### src/rtl/vga_pkg.sv
// Shared types and constants for the VGA test-pattern source.
package vga_pkg;

    typedef enum logic [2:0] {
        MODE_RED     = 3'd0,
        MODE_GREEN   = 3'd1,
        MODE_BLUE    = 3'd2,
        MODE_BARS    = 3'd3,
        MODE_CHECKER = 3'd4,
        MODE_GRAD    = 3'd5
    } mode_e;

    localparam int NUM_MODES = 6;
    localparam int NUM_BARS  = 8;

    // On/off bits per bar as {R,G,B}; entry 0 is the leftmost bar.
    localparam logic [NUM_BARS-1:0][2:0] BAR_LUT = {
        3'b000,  // black
        3'b001,  // blue
        3'b100,  // red
        3'b101,  // magenta
        3'b010,  // green
        3'b011,  // cyan
        3'b110,  // yellow
        3'b111   // white
    };

    localparam int RGB_CHAN_W = 8;

    typedef struct packed {
        logic [RGB_CHAN_W-1:0] r;
        logic [RGB_CHAN_W-1:0] g;
        logic [RGB_CHAN_W-1:0] b;
    } rgb_t;

    // Step a mode up or down with wrap; simultaneous up and down cancel.
    function automatic mode_e mode_step(mode_e m, logic up, logic dn);
        mode_e r;
        r = m;
        if (up && !dn) begin
            r = (m == MODE_GRAD) ? MODE_RED : mode_e'(3'(m + 3'd1));
        end else if (dn && !up) begin
            r = (m == MODE_RED) ? MODE_GRAD : mode_e'(3'(m - 3'd1));
        end
        return r;
    endfunction

endpackage

### src/rtl/key_debounce.sv
// Push-key conditioner: 2-flop synchroniser, stability counter and rising-edge
// press pulse.
module key_debounce #(
    parameter int DEBOUNCE_CYC = 250000
) (
    input  logic clk,
    input  logic rst,
    input  logic key,
    output logic press
);

    localparam int CNT_W = (DEBOUNCE_CYC > 1) ? $clog2(DEBOUNCE_CYC) : 1;
    localparam logic [CNT_W-1:0] CNT_LAST = CNT_W'(DEBOUNCE_CYC - 1);

    logic             meta;
    logic             synced;
    logic             level;
    logic [CNT_W-1:0] cnt;

    always_ff @(posedge clk or posedge rst) begin
        if (rst) begin
            meta   <= 1'b0;
            synced <= 1'b0;
            level  <= 1'b0;
            cnt    <= '0;
            press  <= 1'b0;
        end else begin
            meta   <= key;
            synced <= meta;
            press  <= 1'b0;
            if (synced == level) begin
                cnt <= '0;
            end else if (cnt == CNT_LAST) begin
                // Pulse coincides with the cycle the debounced level rises.
                level <= synced;
                press <= synced;
                cnt   <= '0;
            end else begin
                cnt <= cnt + 1'b1;
            end
        end
    end

endmodule

### src/rtl/vga_pattern_gen.sv
// Key-selectable test-pattern source with a fixed 2-cycle pixel pipeline;
// mode and invert changes take effect only at frame start.
module vga_pattern_gen
    import vga_pkg::*;
#(
    parameter int COLOR_W      = 8,
    parameter int X_W          = 10,
    parameter int Y_W          = 10,
    parameter int H_ACTIVE     = 640,
    parameter int V_ACTIVE     = 480,
    parameter int NUM_KEYS     = 3,
    parameter int DEBOUNCE_CYC = 250000,
    parameter int SOLID_LEVEL  = 250,
    parameter int CHECKER_LOG2 = 5
) (
    input  logic                   i_clk,
    input  logic                   i_rst,
    input  logic [NUM_KEYS-1:0]    i_key,
    input  logic                   i_frame_start,
    input  logic                   i_pix_req,
    input  logic [X_W-1:0]         i_x,
    input  logic [Y_W-1:0]         i_y,
    output logic [3*COLOR_W-1:0]   o_color,
    output logic                   o_color_valid,
    output logic [2:0]             o_mode
);

    if (X_W < COLOR_W) begin : g_bad_xw
        $error("vga_pattern_gen: X_W must be >= COLOR_W for the grey gradient");
    end
    if (NUM_KEYS != 3) begin : g_bad_keys
        $error("vga_pattern_gen: NUM_KEYS must be 3");
    end

    typedef struct packed {
        logic [COLOR_W-1:0] r;
        logic [COLOR_W-1:0] g;
        logic [COLOR_W-1:0] b;
    } pix_t;

    localparam int BAR_W = H_ACTIVE / NUM_BARS;
    localparam logic [COLOR_W-1:0] SOLID = COLOR_W'(SOLID_LEVEL);
    localparam logic [COLOR_W-1:0] ONES  = '1;

    logic [NUM_KEYS-1:0] press;

    for (genvar k = 0; k < NUM_KEYS; k++) begin : g_key
        key_debounce #(
            .DEBOUNCE_CYC (DEBOUNCE_CYC)
        ) u_key (
            .clk   (i_clk),
            .rst   (i_rst),
            .key   (i_key[k]),
            .press (press[k])
        );
    end

    mode_e pending;
    mode_e pending_nxt;
    mode_e active;
    logic  pend_inv;
    logic  pend_inv_nxt;
    logic  act_inv;

    always_comb begin
        pending_nxt  = mode_step(pending, press[0], press[1]);
        pend_inv_nxt = pend_inv ^ press[2];
    end

    // Commit uses the post-press pending value so a press on the frame-start
    // cycle is not lost for a whole frame.
    always_ff @(posedge i_clk or posedge i_rst) begin
        if (i_rst) begin
            pending  <= MODE_RED;
            pend_inv <= 1'b0;
            active   <= MODE_RED;
            act_inv  <= 1'b0;
        end else begin
            pending  <= pending_nxt;
            pend_inv <= pend_inv_nxt;
            if (i_frame_start) begin
                active  <= pending_nxt;
                act_inv <= pend_inv_nxt;
            end
        end
    end

    assign o_mode = active;

    logic           in_range;
    logic           s1_req;
    logic [X_W-1:0] s1_x;
    logic [Y_W-1:0] s1_y;
    logic           s1_in_range;
    mode_e          s1_mode;
    logic           s1_inv;

    assign in_range = (32'(i_x) < H_ACTIVE) && (32'(i_y) < V_ACTIVE);

    always_ff @(posedge i_clk or posedge i_rst) begin
        if (i_rst) begin
            s1_req      <= 1'b0;
            s1_x        <= '0;
            s1_y        <= '0;
            s1_in_range <= 1'b0;
            s1_mode     <= MODE_RED;
            s1_inv      <= 1'b0;
        end else begin
            s1_req      <= i_pix_req;
            s1_x        <= i_x;
            s1_y        <= i_y;
            s1_in_range <= in_range;
            s1_mode     <= active;
            s1_inv      <= act_inv;
        end
    end

    logic [2:0]     bar_idx;
    logic [2:0]     bar_on;
    logic [X_W-1:0] cell_x;
    logic [Y_W-1:0] cell_y;
    logic           cell_on;
    pix_t           pix;
    logic [3*COLOR_W-1:0] color_nxt;

    always_comb begin
        bar_idx = '0;
        for (int i = 1; i < NUM_BARS; i++) begin
            if (32'(s1_x) >= i * BAR_W) begin
                bar_idx = 3'(i);
            end
        end
        bar_on  = BAR_LUT[bar_idx];
        cell_x  = s1_x >> CHECKER_LOG2;
        cell_y  = s1_y >> CHECKER_LOG2;
        cell_on = cell_x[0] ^ cell_y[0];

        pix = '0;
        case (s1_mode)
            MODE_RED:     pix.r = SOLID;
            MODE_GREEN:   pix.g = SOLID;
            MODE_BLUE:    pix.b = SOLID;
            MODE_BARS: begin
                pix.r = bar_on[2] ? ONES : '0;
                pix.g = bar_on[1] ? ONES : '0;
                pix.b = bar_on[0] ? ONES : '0;
            end
            MODE_CHECKER: pix = cell_on ? '1 : '0;
            MODE_GRAD: begin
                pix.r = s1_x[X_W-1 -: COLOR_W];
                pix.g = s1_x[X_W-1 -: COLOR_W];
                pix.b = s1_x[X_W-1 -: COLOR_W];
            end
            default:      pix = '0;
        endcase

        // Blanking stays black regardless of the invert setting.
        if (!s1_in_range) begin
            color_nxt = '0;
        end else if (s1_inv) begin
            color_nxt = ~pix;
        end else begin
            color_nxt = pix;
        end
    end

    always_ff @(posedge i_clk or posedge i_rst) begin
        if (i_rst) begin
            o_color       <= '0;
            o_color_valid <= 1'b0;
        end else begin
            o_color_valid <= s1_req;
            if (s1_req) begin
                o_color <= color_nxt;
            end
        end
    end

endmodule

### config.mk
export PLATFORM = asap7
export DESIGN_NAME = vga_pattern_gen
export DESIGN_NICKNAME = d
export VERILOG_FILES = /design/src/rtl/vga_pkg.sv /design/src/rtl/key_debounce.sv /design/src/rtl/vga_pattern_gen.sv
export SDC_FILE = /design/constraint.sdc
export NUM_CORES = 1
export LEC_CHECK = 0
export ABC_CLOCK_PERIOD_IN_PS = 850
export BUFFER_PORTS_ARGS = -buffer_cell BUFx2_ASAP7_75t_R
export CAP_MARGIN = 20
export CORE_MARGIN = 1.2
export CORE_UTILIZATION = 54
export CORNER = BC
export DETAILED_ROUTE_END_ITERATION = 16
export PLACE_DENSITY = 0.72
export SLEW_MARGIN = 0
export SYNTH_ARGS = -nofsm -noshare
export SYNTH_HDL_FRONTEND = slang
export SYNTH_SLANG_ARGS = --single-unit
### constraint.sdc
# times in ps, capacitances in fF
create_clock -name i_clk -period 850 [get_ports i_clk]
set_clock_uncertainty 15 [all_clocks]
set_input_delay 255 -clock i_clk [delete_from_list [all_inputs] [get_ports i_clk]]
set_output_delay 255 -clock i_clk [all_outputs]
set_load 10 [all_outputs]
### asap7_excerpts/config.mk
# From asap7/config.mk (excerpt)
# A value set with ?= is a default, which the design's own settings replace.
export DONT_USE_CELLS          = *x1p*_ASAP7* *xp*_ASAP7*
export DONT_USE_CELLS          += SDF* ICG*
export IO_PLACER_H             ?= M4
export IO_PLACER_V             ?= M5
export PLACE_DENSITY ?= 0.60
export MIN_ROUTING_LAYER       ?= M2
export MIN_CLK_ROUTING_LAYER   ?= M4
export MAX_ROUTING_LAYER       ?= M7
### asap7_excerpts/tech.lef
# From asap7/lef/asap7_tech_1x_201209.lef (excerpt)
LAYER M2
  TYPE ROUTING ;
  DIRECTION HORIZONTAL ;
  WIDTH 0.018 ;
  PITCH 0.045 0.036 ;
END M2
LAYER M3
  TYPE ROUTING ;
  DIRECTION VERTICAL ;
  PITCH 0.036 ;
  WIDTH 0.018 ;
END M3
LAYER M4
  TYPE ROUTING ;
  DIRECTION HORIZONTAL ;
  PITCH 0.048 ;
  WIDTH 0.024 ;
END M4
LAYER M5
  TYPE ROUTING ;
  DIRECTION VERTICAL ;
  PITCH 0.048 ;
  WIDTH 0.024 ;
END M5
LAYER M6
  TYPE ROUTING ;
  DIRECTION HORIZONTAL ;
  PITCH 0.064 ;
  WIDTH 0.032 ;
END M6
LAYER M7
  TYPE ROUTING ;
  DIRECTION VERTICAL ;
  PITCH 0.064 ;
  WIDTH 0.032 ;
  TYPE ROUTING ;
  DIRECTION VERTICAL ;
END M7
# From asap7/lef/asap7sc7p5t_28_R_1x_220121a.lef (excerpt)
SITE asap7sc7p5t
  CLASS CORE ;
  SIZE 0.054 BY 0.270 ;
END asap7sc7p5t
### asap7_excerpts/setRC.tcl
# From asap7/setRC.tcl (excerpt)
# kohm/um and fF/um, for estimates until the routed wires are extracted.
set_layer_rc -layer M2 -resistance 4.62311E-02 -capacitance 1.84542E-01
set_layer_rc -layer M3 -resistance 3.63251E-02 -capacitance 1.53955E-01
set_layer_rc -layer M4 -resistance 2.03083E-02 -capacitance 1.89434E-01
set_layer_rc -layer M5 -resistance 1.93005E-02 -capacitance 1.71593E-01
set_layer_rc -layer M6 -resistance 1.18619E-02 -capacitance 1.76146E-01
set_layer_rc -layer M7 -resistance 1.25311E-02 -capacitance 1.47030E-01
set_wire_rc -signal -resistance 3.23151E-02 -capacitance 1.73323E-01
set_wire_rc -clock -resistance 5.13971E-02 -capacitance 1.44549E-01
### asap7_excerpts/cells.lib
/* An excerpt, not the whole library; the values are those that the flow read. Cells: for some kinds
   of gate, the type with the most total area after synthesis of run 1. Some cells of the worst
   setup path after layout of run 1 are included. Delay tables are given for some arcs of that path,
   cut to the rows and columns near its slews and loads. The other tables are samples, cut to their
   first index points. All files have the units and conditions of the first. Everything else is left
   out. */
/* asap7/lib/NLDM/asap7sc7p5t_INVBUF_RVT_FF_nldm_220122.lib.gz */
library (asap7sc7p5t_INVBUF_RVT_FF_nldm_211120) {
  delay_model : table_lookup;
  capacitive_load_unit (1,ff);
  leakage_power_unit : "1pW";
  time_unit : "1ps";
  voltage_unit : "1V";
  nom_temperature : 0;
  nom_voltage : 0.77;
  operating_conditions (PVT_0P77V_0C) {
    process : 1;
    temperature : 0;
    voltage : 0.77;
  }
  lu_table_template (delay_template_7x7_x1) {
    variable_1 : input_net_transition;
    variable_2 : total_output_net_capacitance;
  }
  cell (BUFx2_ASAP7_75t_R) {
    area : 0.0729;
    pin (Y) {
      direction : output;
      function : "A";
      max_capacitance : 92.16;
      timing () {
        related_pin : "A";
        timing_sense : positive_unate;
        timing_type : combinational;
        cell_rise (delay_template_7x7_x1) {
          index_1 ("10, 20");
          index_2 ("2.88, 5.76, 11.52");
          values ( \
            "16.6819, 20.7855, 28.5441", \
            "19.4002, 23.4934, 31.2509" \
          );
        }
      }
    }
    pin (A) {
      direction : input;
      capacitance : 0.577042;
    }
  }
  cell (INVx1_ASAP7_75t_R) {
    area : 0.04374;
    pin (Y) {
      direction : output;
      function : "!A";
      max_capacitance : 46.08;
      timing () {
        related_pin : "A";
        timing_sense : negative_unate;
        timing_type : combinational;
        cell_rise (delay_template_7x7_x1) {
          index_1 ("20, 40");
          index_2 ("1.44, 2.88");
          values ( \
            "11.5546, 16.0743", \
            "15.3862, 21.4407" \
          );
        }
      }
    }
    pin (A) {
      direction : input;
      capacitance : 0.683716;
    }
  }
}
/* asap7/lib/NLDM/asap7sc7p5t_SIMPLE_RVT_FF_nldm_211120.lib.gz */
library (asap7sc7p5t_SIMPLE_RVT_FF_nldm_250407) {
  cell (AND3x1_ASAP7_75t_R) {
    area : 0.08748;
    cell_leakage_power : 64.4823;
    leakage_power () {
      value : 64.4823;
    }
    pin (Y) {
      direction : output;
      function : "(A * B * C)";
      max_capacitance : 46.08;
    }
    pin (A) {
      direction : input;
      capacitance : 0.653322;
    }
    pin (B) {
      direction : input;
      capacitance : 0.612447;
    }
    pin (C) {
      direction : input;
      capacitance : 0.645417;
    }
  }
  cell (NAND2x1_ASAP7_75t_R) {
    area : 0.08748;
    cell_leakage_power : 73.0228;
    leakage_power () {
      value : 73.0228;
    }
    pin (Y) {
      direction : output;
      function : "(!A) + (!B)";
      max_capacitance : 46.08;
    }
    pin (A) {
      direction : input;
      capacitance : 1.07898;
    }
    pin (B) {
      direction : input;
      capacitance : 1.08055;
    }
  }
  cell (OR3x1_ASAP7_75t_R) {
    area : 0.08748;
    cell_leakage_power : 72.8067;
    leakage_power () {
      value : 72.8067;
    }
    pin (Y) {
      direction : output;
      function : "(A) + (B) + (C)";
      max_capacitance : 46.08;
    }
    pin (A) {
      direction : input;
      capacitance : 0.653695;
    }
    pin (B) {
      direction : input;
      capacitance : 0.613187;
    }
    pin (C) {
      direction : input;
      capacitance : 0.646268;
    }
  }
}
/* asap7/lib/NLDM/asap7sc7p5t_SEQ_RVT_FF_nldm_220123.lib */
library (asap7sc7p5t_SEQ_RVT_FF_nldm_220123) {
  lu_table_template (delay_template_7x7) {
    variable_1 : input_net_transition;
    variable_2 : total_output_net_capacitance;
  }
  power_lut_template (passive_power_template_7x1) {
    variable_1 : input_transition_time;
  }
  cell (DFFASRHQNx1_ASAP7_75t_R) {
    area : 0.37908;
    leakage_power () {
      value : 190.671;
    }
    pin (QN) {
      direction : output;
      function : "IQN";
      max_capacitance : 46.08;
      timing () {
        related_pin : "CLK";
        timing_sense : non_unate;
        timing_type : rising_edge;
        cell_fall (delay_template_7x7) {
          index_1 ("10, 20");
          index_2 ("0.72, 1.44, 2.88");
          values ( \
            "38.0546, 41.9779, 48.2945", \
            "40.8568, 44.7739, 51.0991" \
          );
        }
      }
    }
    pin (CLK) {
      direction : input;
      capacitance : 0.503152;
      internal_power () {
        when : "(!D * !RESETN * !SETN * !QN)";
        rise_power (passive_power_template_7x1) {
          index_1 ("5, 10, 20");
          values ( \
            "0.3345, 0.32966, 0.324972" \
          );
        }
      }
    }
    pin (D) {
      direction : input;
      capacitance : 0.623429;
    }
    pin (RESETN) {
      direction : input;
      capacitance : 0.802909;
    }
    pin (SETN) {
      direction : input;
      capacitance : 1.16446;
    }
    ff (IQN,IQNN) {
      clear : "!SETN";
      clocked_on : "CLK";
      next_state : "!D";
      preset : "!RESETN";
    }
  }
}
# After elaboration in Yosys (flattened, before gate mapping)
# Memory sizes are Yosys's and may differ from the RTL's.
# Cells that the tools add are included.
# word_totals
romBits,24
reg_bits,121
output_inout_bits,28
n_memories,1
# classes
addsub,5
n_bitwise,6
reduce_logical,10
n_mux,33
eq_ne,12
n_lt_le_gt_ge,10
# memory_table
memory,depth,width,read_ports,rd_clocked_by_memory_dff,write_ports,line_no,rtl
(no name shown),8,3,1,0,0,vga_pattern_gen.sv:133,bar_on = BAR_LUT[bar_idx];
# op_table
op,count
two-way mux 18 bit,6
case mux 8 bit (4 select lines),3
two-way mux 24 bit,3
adder 18 x 1 -> 18 bit (second input constant),3
equality test 18 bit (second input constant),3
two-way mux 3 bit,11
>= comparator 10 x 9 -> 1 bit (second input constant),3
two-way mux 8 bit,3
NOT 24 bit,1
>= comparator 10 x 8 -> 1 bit (second input constant),2
>= comparator 10 bit (second input constant),1
>= comparator 10 x 7 -> 1 bit (second input constant),1
< comparator 10 bit (second input constant),1
< comparator 10 x 9 -> 1 bit (second input constant),1
equality test 3 bit (second input constant),3
two-way mux 1 bit,7
equality test 3 x 2 -> 1 bit (second input constant),2
zero test 3 bit,2
AND reduction 2 bit,3
< comparator 3 x 4 -> 1 bit (second input constant),1
adder 3 x 1 -> 3 bit (second input constant),1
equality test 1 bit,3
equality test 3 x 1 -> 1 bit (second input constant),1
logical AND 1 bit,3
4 further kinds,8

# Logic depth before layout (Yosys ltp)
# Gate-level depths: netlist of run 1.
# depth
ltp_word,15
ltp_mapped,8
ltp_nobuf,6

# Cells and area by module
# A second synthesis of run 1 with hierarchy kept.
# unflattened
hier_cells,568
hier_area_um2,87.888
# modules_own_cells
module,instances,area_per_inst_um2,seq_area_each_um2,cells_each
key_debounce,3,16.111,8.340,100
vga_pattern_gen,1,39.556,18.196,268

# Worst setup path after synthesis of run 1
# OpenSTA, ideal clock, no wires.
# synth_path
path_type,register to output
from,"register active[0], in the netlist o_mode[0]"
to,output o_mode[0]
path_buffers,0
setup_slack_ps,503.0
stages_incl_launch_ff,2
t_arrival_ps,77.0
cell_sequence,DFFASRHQNx1 -> INVx1
# synth_lines
item,line_no,rtl
"start, declared",vga_pattern_gen.sv:60,mode_e active;
"start signal, assigned",vga_pattern_gen.sv:82,active <= pending_nxt;
"end, declared",vga_pattern_gen.sv:25,output logic [2:0] o_mode
# No word-level cell between the ends.

# Final worst setup path of run 1
# layout_path
from,"register active[0], in the netlist o_mode[0]"
to,output o_mode[0]
# No word-level cell between the ends.

# Cells and area after synthesis of run 1, for the excerpt's cell types
# synth_cell_usage
lib_cell,count,area_um2
DFFASRHQNx1,114,43.215
AND3x1,52,4.549
NAND2x1,50,4.374
OR3x1,42,3.674
INVx1,79,3.455
BUFx2,15,1.094
types not in the excerpt (23),193,22.249
all cells,545,82.610

# Slew, load and delay along the final worst setup path of run 1
# Extracted parasitics: loads include the wires, and delays are computed at the effective capacitance, not at the whole load.
# layout_launch
path_type,register to output
launch_clk_at_ps,60.6
# layout_arcs
lib_cell,arc,edges,wire_delay_in_ps,input_transition_ps,fanout,load_cap_fF,cell_delay_ps
DFFASRHQNx1,CLK->QN,rise->fall,0.0,10.5,2,1.94,44.2
INVx1,A->Y,fall->rise,0.1,22.3,2,2.19,14.3
BUFx2,A->Y,rise->rise,0.4,18.7,1,10.22,28.4
# layout_path_end
t_arrival_ps,149.4
required_ps,580.0
setup_slack_ps,430.6

==> flow_summary.yaml, run 1 <==
synth:
  syn-cell-area_um2: 82.6
  yosysTopAreaCell: "DFFASRHQNx1_ASAP7_75t_R"
  seq_area_frac_synth: 0.523
  synth_seq_cells: 114
  yosys.cell_types.count: 29
  syn-mean-instance-area_um2: 0.152
  synth_area_leaders: "DFFASRHQNx1_ASAP7_75t_R 52%, AND3x1_ASAP7_75t_R 5.5%, NAND2x1_ASAP7_75t_R 5.3%, OR3x1_ASAP7_75t_R 4.4%, INVx1_ASAP7_75t_R 4.2%"
  syn_inst: 545
  yosys_warnings: 1
  synth_top_cell_area_share: 0.523
critical_path:
  crit_path_end_kind: "output pin"
  worst_setup_path_endpoint: "o_mode[0]"
  crit-reg2reg-capture: "g_key[0].u_key.cnt[16]"
  worstPathArrival_ps: 149
  rr_worst_depth: 6
  launch_point_of_the_critical_path: "o_mode[0]"
  cpMaxStageDelayCell: "DFFASRHQNx1_ASAP7_75t_R"
  crit_path_cell_trace: "INVx1 -> BUFx2"
  max_stage_delay_ps: 44
  critPathKind: "flop to output pin"
  critPathLaunchType: "flop"
  startpoint_of_the_worst_register_to_register_path: "g_key[0].u_key.cnt[0]"
  cp_data_required_time_ps: 580
  path_max_fanout: 2
  regToRegSetupSlack_ps: 553
clock_network:
  clk_path_buf_depth: 2
  cts-root-buf: "BUFx4_ASAP7_75t_R"
  cts.clk_slew.worst_paths_ps: 11
  cts_setup_buffers: 0
  postCtsResizedCells: 0
  clock_tree.htree_level_count: 4
  clock-sinks: 114
  cts_hold_buf: 0
  tritoncts: "done"
  numCtsBuffers: 17
  worstSkewPairLatency_ps: 62
final_layout:
  layoutNonFillerInstCount: 813
  area_growth_syn_to_layout_pct: 18.8
  design.final.nets: 737
  drive_above_1_share: 0.241
  n_antenna_cell: 0
  most-common-layout-cells: "114 x DFFASRHQNx1_ASAP7_75t_R, 114 x TIEHIx1_ASAP7_75t_R, 78 x INVx1_ASAP7_75t_R, 52 x AND3x1_ASAP7_75t_R, 50 x NAND2x1_ASAP7_75t_R"
detailed_routing:
  drt_wl_total_um: 1350
  top_layer: "M5"
  m4WireLength_um: 114
  first_iter_violations: 136
  drt-pass1-iter-count: 4
  wl_per_cell_um: 1.66
  wire_length_on_m2_um: 494
  detailroute.via_count: 5347
  remaining_drc_errors: 0
  drtAntennaViolNets: 0
  viasPerCell: 6.58
  route.m3.wl_um: 700
floorplanning:
  die-area_um2: 218
  io-pin-count: 55
  chipHeight_um: 14.8
  row_count: 45
  initial_utilization: 0.552
  dieWidth_um: 14.8
  core_um2: 150
global_route:
  grt_pass1_wl_um: 2260
  first_global_vias: 5002
  groute.usage.overall: 0.0801
  leftover_overflow_at_the_end_of_global_routing: 0
  grt_max_degree: 60
pwr:
  vdd.ir_drop.worst_v: 0.00136
  pwr_density_cell_nw_per_um2: 4750
  static-leakage-power_nw: 47.0
sta:
  final_hold_viol_count: 0
  grt_setup_unrepaired: "false"
  worst-slew-pin-transition_ps: 181
  max_freq_ghz: 2.38
  min_period_ps: 419
  post-route-period-util: 0.493
  slew_viol_final: 0
  setup_tns_ps: 0
  max-slew-margin-rel: 0.434
  setup_ws_ps: 431
  final-setup-viol-count: 0
placed_design:
  gp_weighted_congestion: 0.525
  place.detailed.instances: 781
  hpwlAfterDp_um: 991
  dp_worst_setup_slack_ps: 422
  placement.io_buffers: 47
run_status:
  run_status: "finished, final reports clean"
job:
  max_cap_viol_count: 0
min_path:
  kind_of_path_behind_the_tightest_hold_check: "flop to flop"
worst max-delay path, delay by kind of cell, from the launching register on:
family	cells	cell delay, ps
buffers and inverters	2	43
DFF	1	44
cell usage after synthesis:
| cell type | number |
|---|---|
| MAJx2_ASAP7_75t_R | 1 |
| AOI21x1_ASAP7_75t_R | 2 |
| AND3x2_ASAP7_75t_R | 2 |
| AND4x1_ASAP7_75t_R | 19 |
| INVx1_ASAP7_75t_R | 79 |
| AND2x2_ASAP7_75t_R | 13 |
| XNOR2x2_ASAP7_75t_R | 19 |
| OR2x4_ASAP7_75t_R | 3 |
| OR3x4_ASAP7_75t_R | 3 |
| AO21x1_ASAP7_75t_R | 12 |
| DFFASRHQNx1_ASAP7_75t_R | 114 |
| AO221x1_ASAP7_75t_R | 9 |
| TIEHIx1_ASAP7_75t_R | 1 |
| NAND2x1_ASAP7_75t_R | 50 |
| OA21x2_ASAP7_75t_R | 14 |
| OR2x2_ASAP7_75t_R | 11 |
| AO22x1_ASAP7_75t_R | 8 |
| BUFx2_ASAP7_75t_R | 15 |
| NOR2x1_ASAP7_75t_R | 12 |
| OR5x1_ASAP7_75t_R | 3 |
| AND3x1_ASAP7_75t_R | 52 |
| OAI21x1_ASAP7_75t_R | 14 |
| OR4x2_ASAP7_75t_R | 3 |
| OA211x2_ASAP7_75t_R | 11 |
| OR3x1_ASAP7_75t_R | 42 |
| XOR2x2_ASAP7_75t_R | 13 |
| NOR3x1_ASAP7_75t_R | 2 |
| AND5x1_ASAP7_75t_R | 4 |
| OR4x1_ASAP7_75t_R | 14 |
through the flow:
stage	total power, mW	instance area [µm²]	utilization	hold slack, ps
2_1_floorplan	0.206	87.6	-	15.8
3_3_place_gp	0.216	92.6	0.619	16.1
3_5_place_dp	0.217	92.6	0.619	16.3
4_1_cts	0.469	98.1	0.656	16.5
5_1_grt	0.480	98.1	0.656	17.5
6_report	0.467	98.1	0.656	16.7
sequential cells by signal, summed over array words and instances, names as in the netlist, 3 cells and up:
register and cells:
o_mode 3, s1_x 8, pending 3, g_key.u_key.press 3, g_key.u_key.level 3, o_color 24
g_key.u_key.cnt 54, g_key.u_key.synced 3, g_key.u_key.meta 3, s1_mode 3
logic make-up (layout without fill, tap and decap cells):
family / Yosys count / in the layout / synth area share
and+or+nand+nor: 233 / 233 / 0.261
DFF: 114 / 114 / 0.523
buffers and inverters: 94 / 159 / 0.0551
AOI/OAI and AO/OA: 70 / 70 / 0.0967
xor gates and xnor gates: 32 / 32 / 0.0621
adders and majority gates: 1 / 1 / 0.00159
other: 1 / 114 / 0.000529
worst min-delay path by stage:
stage | from | endpoint | slack (ps) | depth (start not counted)
after floorplan | g_key[0].u_key.meta | g_key[0].u_key.synced | 16 | 1
after global placement | g_key[0].u_key.meta | g_key[0].u_key.synced | 16 | 1
after detailed placement | g_key[0].u_key.meta | g_key[0].u_key.synced | 16 | 1
after CTS | g_key[0].u_key.meta | g_key[0].u_key.synced | 17 | 1
after global routing | g_key[0].u_key.meta | g_key[0].u_key.synced | 18 | 1
final | g_key[0].u_key.meta | g_key[0].u_key.synced | 17 | 1
report_power, final:
| group | internal, mW | switching [mW] | total [mW] | leakage (nW) |
|---|---|---|---|---|
| Combinational | 0.0268 | 0.0428 | 0.0697 | 30.0 |
| Sequential | 0.137 | 0.00773 | 0.145 | 12.0 |
| Clock | 0.167 | 0.0852 | 0.252 | 5.05 |
final cells by class:
cell class | instances | area (µm²)
clock buffer | 27 | 5.09
clock inverter | 5 | 0.423
fill | 778 | 51.5
inverter | 79 | 3.47
multi-input combinational | 336 | 34.8
sequential | 114 | 43.2
tap | 90 | 2.62
tie | 114 | 4.99
timing repair buffer | 48 | 3.51
metal layers:
layer,GRT usage,vias to the layer above
M1,-,2069
M2,0.171,2995
M3,0.163,242
M4,0.0316,41
M5,0.0265,0
M6,0,0
M7,0,-
No activity file was read; power rests on OpenSTA's default activity.
==> run 2, diff against run 1 <==
--- a/config.mk
+++ b/config.mk
@@ -5,14 +5,14 @@
 export SDC_FILE = /design/constraint.sdc
 export NUM_CORES = 1
 export LEC_CHECK = 0
-export ABC_CLOCK_PERIOD_IN_PS = 850
+export ABC_CLOCK_PERIOD_IN_PS = 355
 export BUFFER_PORTS_ARGS = -buffer_cell BUFx2_ASAP7_75t_R
 export CAP_MARGIN = 20
 export CORE_MARGIN = 1.2
 export CORE_UTILIZATION = 54
 export CORNER = BC
 export DETAILED_ROUTE_END_ITERATION = 16
-export PLACE_DENSITY = 0.72
+export PLACE_DENSITY = 0.75
 export SLEW_MARGIN = 0
 export SYNTH_ARGS = -nofsm -noshare
 export SYNTH_HDL_FRONTEND = slang
==> constraint.sdc (replaced) <==
# times in ps, capacitances in fF
create_clock -name i_clk -period 355 [get_ports i_clk]
set_clock_uncertainty 15 [all_clocks]
set_input_delay 106.5 -clock i_clk [delete_from_list [all_inputs] [get_ports i_clk]]
set_output_delay 106.5 -clock i_clk [all_outputs]
set_load 10 [all_outputs]
==> run 2 against run 1 <==
  * Critical path depth is 4 higher
  * Sequential power is 140% higher
  * Combinational power is 140% higher
  * Sequential share of layout area is 0.39 points lower
  * Largest cell class unchanged
==> flow_summary.yaml, run 2 (synthesized netlist as in run 1, its figures left out) <==
sta:
  worst-slew-pin-transition_ps: 108
  grt_setup_unrepaired: "false"
  final_hold_viol_count: 0
  min_period_ps: 292
  final-setup-viol-count: 0
  slew_viol_final: 0
  max-slew-margin-rel: 0.662
  max_freq_ghz: 3.43
  setup_tns_ps: 0
  post-route-period-util: 0.821
critical_path:
  crit_path_cell_trace: "OR5x1 -> OR4x1 -> OR4x1 -> OR4x1 -> XOR2x2 -> AND2x2"
  worstPathArrival_ps: 325
  crit-reg2reg-capture: "g_key[0].u_key.cnt[16]"
  worst_setup_path_endpoint: "g_key[0].u_key.cnt[16]"
  crit_path_end_kind: "flop"
  sum_of_buffers_and_inverters_on_the_critical_path: 0
  critPathMostFrequentCell: "OR4x1_ASAP7_75t_R"
  cp_data_required_time_ps: 389
  max_stage_delay_ps: 54
  critPathKind: "flop to flop"
  rr_worst_depth: 6
  launch_point_of_the_critical_path: "g_key[0].u_key.cnt[0]"
  cpMaxStageDelayCell: "DFFASRHQNx1_ASAP7_75t_R"
  timing.critical_path.depth: 6
  regToRegSetupSlack_ps: 63
  critPathLaunchType: "flop"
  cp_top_family: "simple AND/OR/NAND/NOR gates"
  startpoint_of_the_worst_register_to_register_path: "g_key[0].u_key.cnt[0]"
  path_max_fanout: 5
floorplanning:
  initial_utilization: 0.552
  chipHeight_um: 14.8
  die-area_um2: 218
  core_um2: 150
  io-pin-count: 55
  dieWidth_um: 14.8
  row_count: 45
placed_design:
  gp_weighted_congestion: 0.517
  hpwlAfterDp_um: 1020
  placement.io_buffers: 47
detailed_routing:
  detailroute.via_count: 5491
  viasPerCell: 6.73
  drtAntennaViolNets: 0
  remaining_drc_errors: 0
  first_iter_violations: 140
  drt-pass1-iter-count: 4
  wl_per_cell_um: 1.70
  drt_wl_total_um: 1390
final_layout:
  final.fill_count: 743
  design.final.nets: 740
  largest_reg_flops: 54
  top_regs: "g_key.u_key.cnt (54), o_color (24), s1_x (8)"
  drive_above_1_share: 0.244
  n_antenna_cell: 0
  ff_latch_area_um2: 43.2
  area_growth_syn_to_layout_pct: 19.8
  multiInputGateArea_um2: 34.8
  regMostFlops: "g_key.u_key.cnt"
  most-common-layout-cells: "114 x DFFASRHQNx1_ASAP7_75t_R, 114 x TIEHIx1_ASAP7_75t_R, 78 x INVx1_ASAP7_75t_R, 52 x AND3x1_ASAP7_75t_R, 50 x NAND2x1_ASAP7_75t_R"
pwr:
  pwr_density_cell_nw_per_um2: 11900
  total_power_mw: 1.17
  static-leakage-power_nw: 47.9
  vdd.ir_drop.worst_v: 0.00384
min_path:
  hold_path_depth: 1
  kind_of_path_behind_the_tightest_hold_check: "flop to flop"
clock_network:
  cts_hold_buf: 0
  numCtsBuffers: 17
  cts-root-buf: "BUFx4_ASAP7_75t_R"
  postCtsResizedCells: 0
  cts_setup_buffers: 0
  clock-sinks: 114
  tritoncts: "done"
  worstSkewPairLatency_ps: 61
  clk_path_buf_depth: 2
  cts.clk_slew.worst_paths_ps: 11
  clock_tree.htree_level_count: 4
run_status:
  run_status: "finished, final reports clean"
global_route:
  first_global_vias: 5206
  groute.usage.overall: 0.0827
  grt_max_degree: 34
  leftover_overflow_at_the_end_of_global_routing: 0
  grt_pass1_wl_um: 2340
job:
  max_cap_viol_count: 0
[run 2: cell types whose count changed in the layout (fill, tap and decap cells not counted)]
cell                delta
BUFx12_ASAP7_75t_R     +5
BUFx8_ASAP7_75t_R      -3
BUFx6f_ASAP7_75t_R     +2
INVx3_ASAP7_75t_R      -2
BUFx3_ASAP7_75t_R      +1
[run 2: worst min path at each step]
stage,start,endpoint,slack [ps]
after floorplan,g_key[0].u_key.meta,g_key[0].u_key.synced,16
after global placement,g_key[2].u_key.meta,g_key[2].u_key.synced,16
after detailed placement,g_key[2].u_key.meta,g_key[2].u_key.synced,16
after CTS,g_key[2].u_key.meta,g_key[2].u_key.synced,16
after global routing,g_key[2].u_key.meta,g_key[2].u_key.synced,17
final,g_key[2].u_key.meta,g_key[2].u_key.synced,16
[run 2: final cells by class]
cell class              count  share of cell area
tie cells                 114              0.0504
well taps                  90              0.0265
clock buffers              29              0.0579
flip-flops and latches    114               0.437
multi-input cells         336               0.352
clock inverters             3             0.00280
repair buffers             51              0.0393
inverters                  79              0.0351
[run 2: report_power, final]
group | total [mW] | switching [mW] | internal (mW)
combinational | 0.170 | 0.105 | 0.0656
sequential | 0.345 | 0.0171 | 0.328
clock | 0.659 | 0.206 | 0.453
total | 1.17 | 0.327 | 0.847
[run 2: routing by layer]
layer | share of wire | vias to the layer above | global-route usage | routed length [µm]
M1 | - | 2075 | - | -
M2 | 0.35 | 3093 | 0.170 | 485
M3 | 0.55 | 274 | 0.178 | 757
M4 | 0.074 | 49 | 0.0259 | 103
M5 | 0.030 | 0 | 0.0286 | 42
M6 | 0 | 0 | 0 | 0
M7 | 0 | - | 0 | 0
[run 2: metrics by stage]
stage | hold slack, ps | utilization | cells | setup slack, ps | instance area, µm²
floorplan | 15.8 | - | 658 | 22.7 | 87.6
global placement | 16.0 | 0.622 | 784 | 69.7 | 93.0
detailed placement | 16.1 | 0.622 | 784 | 67.0 | 93.0
CTS | 16.3 | 0.662 | 816 | 64.3 | 99.0
global route | 17.2 | 0.662 | 816 | 58.0 | 99.0
finish | 16.2 | 0.662 | 816 | 63.5 | 99.0
==> run 3, diff against run 2 <==
--- a/config.mk
+++ b/config.mk
@@ -5,7 +5,7 @@
 export SDC_FILE = /design/constraint.sdc
 export NUM_CORES = 1
 export LEC_CHECK = 0
-export ABC_CLOCK_PERIOD_IN_PS = 355
+export ABC_CLOCK_PERIOD_IN_PS = 245
 export BUFFER_PORTS_ARGS = -buffer_cell BUFx2_ASAP7_75t_R
 export CAP_MARGIN = 20
 export CORE_MARGIN = 1.2
==> constraint.sdc (replaced) <==
# times in ps, capacitances in fF
create_clock -name i_clk -period 245 [get_ports i_clk]
set_clock_uncertainty 15 [all_clocks]
set_input_delay 73.5 -clock i_clk [delete_from_list [all_inputs] [get_ports i_clk]]
set_output_delay 73.5 -clock i_clk [all_outputs]
set_load 10 [all_outputs]
==> run 3 against run 2 <==
  * Clock power grew 21%
  * Cell count grew 6.3%
  * Critical path depth is the same
  * Combinational power grew 59%
  * Largest cell class unchanged
  * Clock-buffer cell count shrank 8
  * Sequential cell count is the same
  * The run now ends with negative setup slack unresolved
  * Sequential share of layout area shrank 1.4 points
  * Critical path type unchanged
  * Highest routed layer unchanged
==> flow_summary.yaml, run 3 (synthesized netlist as in run 1, its figures left out) <==
run_status:
  run_status: "finished with violations"
  failed_checks: "negative setup slack"
floorplanning:
  core_um2: 150
  io-pin-count: 55
  dieWidth_um: 14.8
  chipHeight_um: 14.8
  initial_utilization: 0.552
  die-area_um2: 218
  row_count: 45
detailed_routing:
  remaining_drc_errors: 0
  drt-pass1-iter-count: 4
  wl_per_cell_um: 1.61
  first_iter_violations: 153
  drt_wl_total_um: 1390
  drtAntennaViolNets: 0
  viasPerCell: 6.48
  detailroute.via_count: 5615
clock_network:
  cts-root-buf: "BUFx4_ASAP7_75t_R"
  cts.clk_slew.worst_paths_ps: 11
  tritoncts: "done"
  numCtsBuffers: 17
  worstSkewPairLatency_ps: 62
  clock-sinks: 114
  postCtsResizedCells: 0
  cts_setup_buffers: 0
  clk_path_buf_depth: 2
  clock_tree.htree_level_count: 4
final_layout:
  design.final.nets: 791
  drive_above_1_share: 0.297
  final.fill_count: 738
  largest_reg_flops: 54
  top_regs: "g_key.u_key.cnt (54), o_color (24), s1_x (8)"
  n_antenna_cell: 0
  final_cell_area_um2: 102
  layoutNonFillerInstCount: 867
  area_growth_syn_to_layout_pct: 23.7
  regMostFlops: "g_key.u_key.cnt"
  most-common-layout-cells: "114 x DFFASRHQNx1_ASAP7_75t_R, 114 x TIEHIx1_ASAP7_75t_R, 78 x INVx1_ASAP7_75t_R, 61 x BUFx2_ASAP7_75t_R, 52 x AND3x1_ASAP7_75t_R"
pwr:
  vdd.ir_drop.worst_v: 0.00581
  pwr_density_cell_nw_per_um2: 15200
  static-leakage-power_nw: 52.4
placed_design:
  hpwlAfterDp_um: 1050
  placement.cell_area_um2: 96.3
  placement.io_buffers: 47
  gp_weighted_congestion: 0.537
  place.detailed.instances: 822
critical_path:
  path_max_fanout: 4
  cp_data_required_time_ps: 277
  crit_path_end_kind: "flop"
  critPathKind: "flop to flop"
  worstPathArrival_ps: 282
  critPathLaunchType: "flop"
sta:
  max-slew-margin-rel: 0.718
  post-route-period-util: 1.02
  final_hold_viol_count: 0
  final-setup-viol-count: 2
  min_period_ps: 250
  worst-slew-pin-transition_ps: 90.3
  slew_viol_final: 0
  grt_setup_unrepaired: "true"
  max_freq_ghz: 4.01
  fin_worst_hold_slack_ps: 5.08
  setup_ws_ps: -4.61
job:
  max_cap_viol_count: 0
global_route:
  leftover_overflow_at_the_end_of_global_routing: 0
  grt_max_degree: 37
  groute.usage.overall: 0.0834
  first_global_vias: 5417
  grt_pass1_wl_um: 2360
min_path:
  kind_of_path_behind_the_tightest_hold_check: "input pin to async pin"
==> run 3: cell types whose count changed in the layout (fill, tap and decap cells not counted), moves of 2 or more <==
cell                previous run  this run
INVx3_ASAP7_75t_R              0         4
BUFx3_ASAP7_75t_R              2        41
OR3x1_ASAP7_75t_R             42        40
BUFx12_ASAP7_75t_R             8         1
OR3x2_ASAP7_75t_R              0         2
INVx4_ASAP7_75t_R              2         5
BUFx2_ASAP7_75t_R             49        61
==> run 3: final cells by class <==
type / instances / area (µm²) / share of cell area
Clock inverter: 11 / 0.933 / 0.00913
Clock buffer: 21 / 4.02 / 0.0394
Multi-Input combinational cell: 336 / 34.8 / 0.341
Tie cell: 114 / 4.99 / 0.0488
Inverter: 79 / 3.47 / 0.0340
Sequential cell: 114 / 43.2 / 0.423
Timing Repair Buffer: 102 / 8.11 / 0.0793
Tap cell: 90 / 2.62 / 0.0257
==> run 3: metal layers <==
metal	routed length, µm	GRT usage	up-vias
M1	-	-	2177
M2	488	0.169	3121
M3	748	0.180	271
M4	107	0.0270	46
M5	48	0.0307	0
M6	0	0	0
M7	0	0	-
==> run 3: through the flow <==
| step | TNS, ps | worst slack (ps) | utilization | total power, mW |
|---|---|---|---|---|
| global placement | -0.0963 | -0.0963 | 0.644 | 0.762 |
| floorplan | -136 | -28.4 | - | 0.716 |
| global route | -12.0 | -8.28 | 0.683 | 1.60 |
| detailed placement | -0.501 | -0.501 | 0.644 | 0.765 |
| finish | -4.64 | -4.61 | 0.683 | 1.56 |
| CTS | -4.27 | -4.27 | 0.683 | 1.56 |
==> run 3: what timing repair did <==
item,4_1_cts,5_1_grt
endpoints found under the setup margin,1,2
hold endpoints to repair,13,0
hold buffers,13,0
==> run 3: path summary, 6_finish.rpt <==
check / depth (start not counted) / slack [ps] / from / to
worst max register to register: 6 / -5 / g_key[1].u_key.cnt[0] / g_key[1].u_key.cnt[16]
min in group i_clk: 2 / 6 / i_key[1] / g_key[1].u_key.meta
worst min register to register: 1 / 16 / g_key[2].u_key.meta / g_key[2].u_key.synced
worst max-delay path: 6 / -5 / g_key[1].u_key.cnt[0] / g_key[1].u_key.cnt[16]
max in group asynchronous: 3 / 141 / i_rst / g_key[2].u_key.cnt[11]
worst min-delay path: 2 / 5 / i_rst / g_key[0].u_key.cnt[3]
==> run 3: worst max-delay path, cell delays in order (launching register included) <==
cell,delay [ps]
DFFASRHQNx1_ASAP7_75t_R,42
OR5x1_ASAP7_75t_R,37
OR4x2_ASAP7_75t_R,34
OR4x2_ASAP7_75t_R,32
OR4x2_ASAP7_75t_R,35
XOR2x2_ASAP7_75t_R,26
AND2x2_ASAP7_75t_R,14
==> run 3: power by group <==
| group | switching, mW | total [mW] | internal [mW] |
|---|---|---|---|
| registers | 0.0161 | 0.490 | 0.474 |
| logic | 0.163 | 0.270 | 0.106 |
| clock network | 0.316 | 0.795 | 0.480 |
| total | 0.495 | 1.56 | 1.06 |
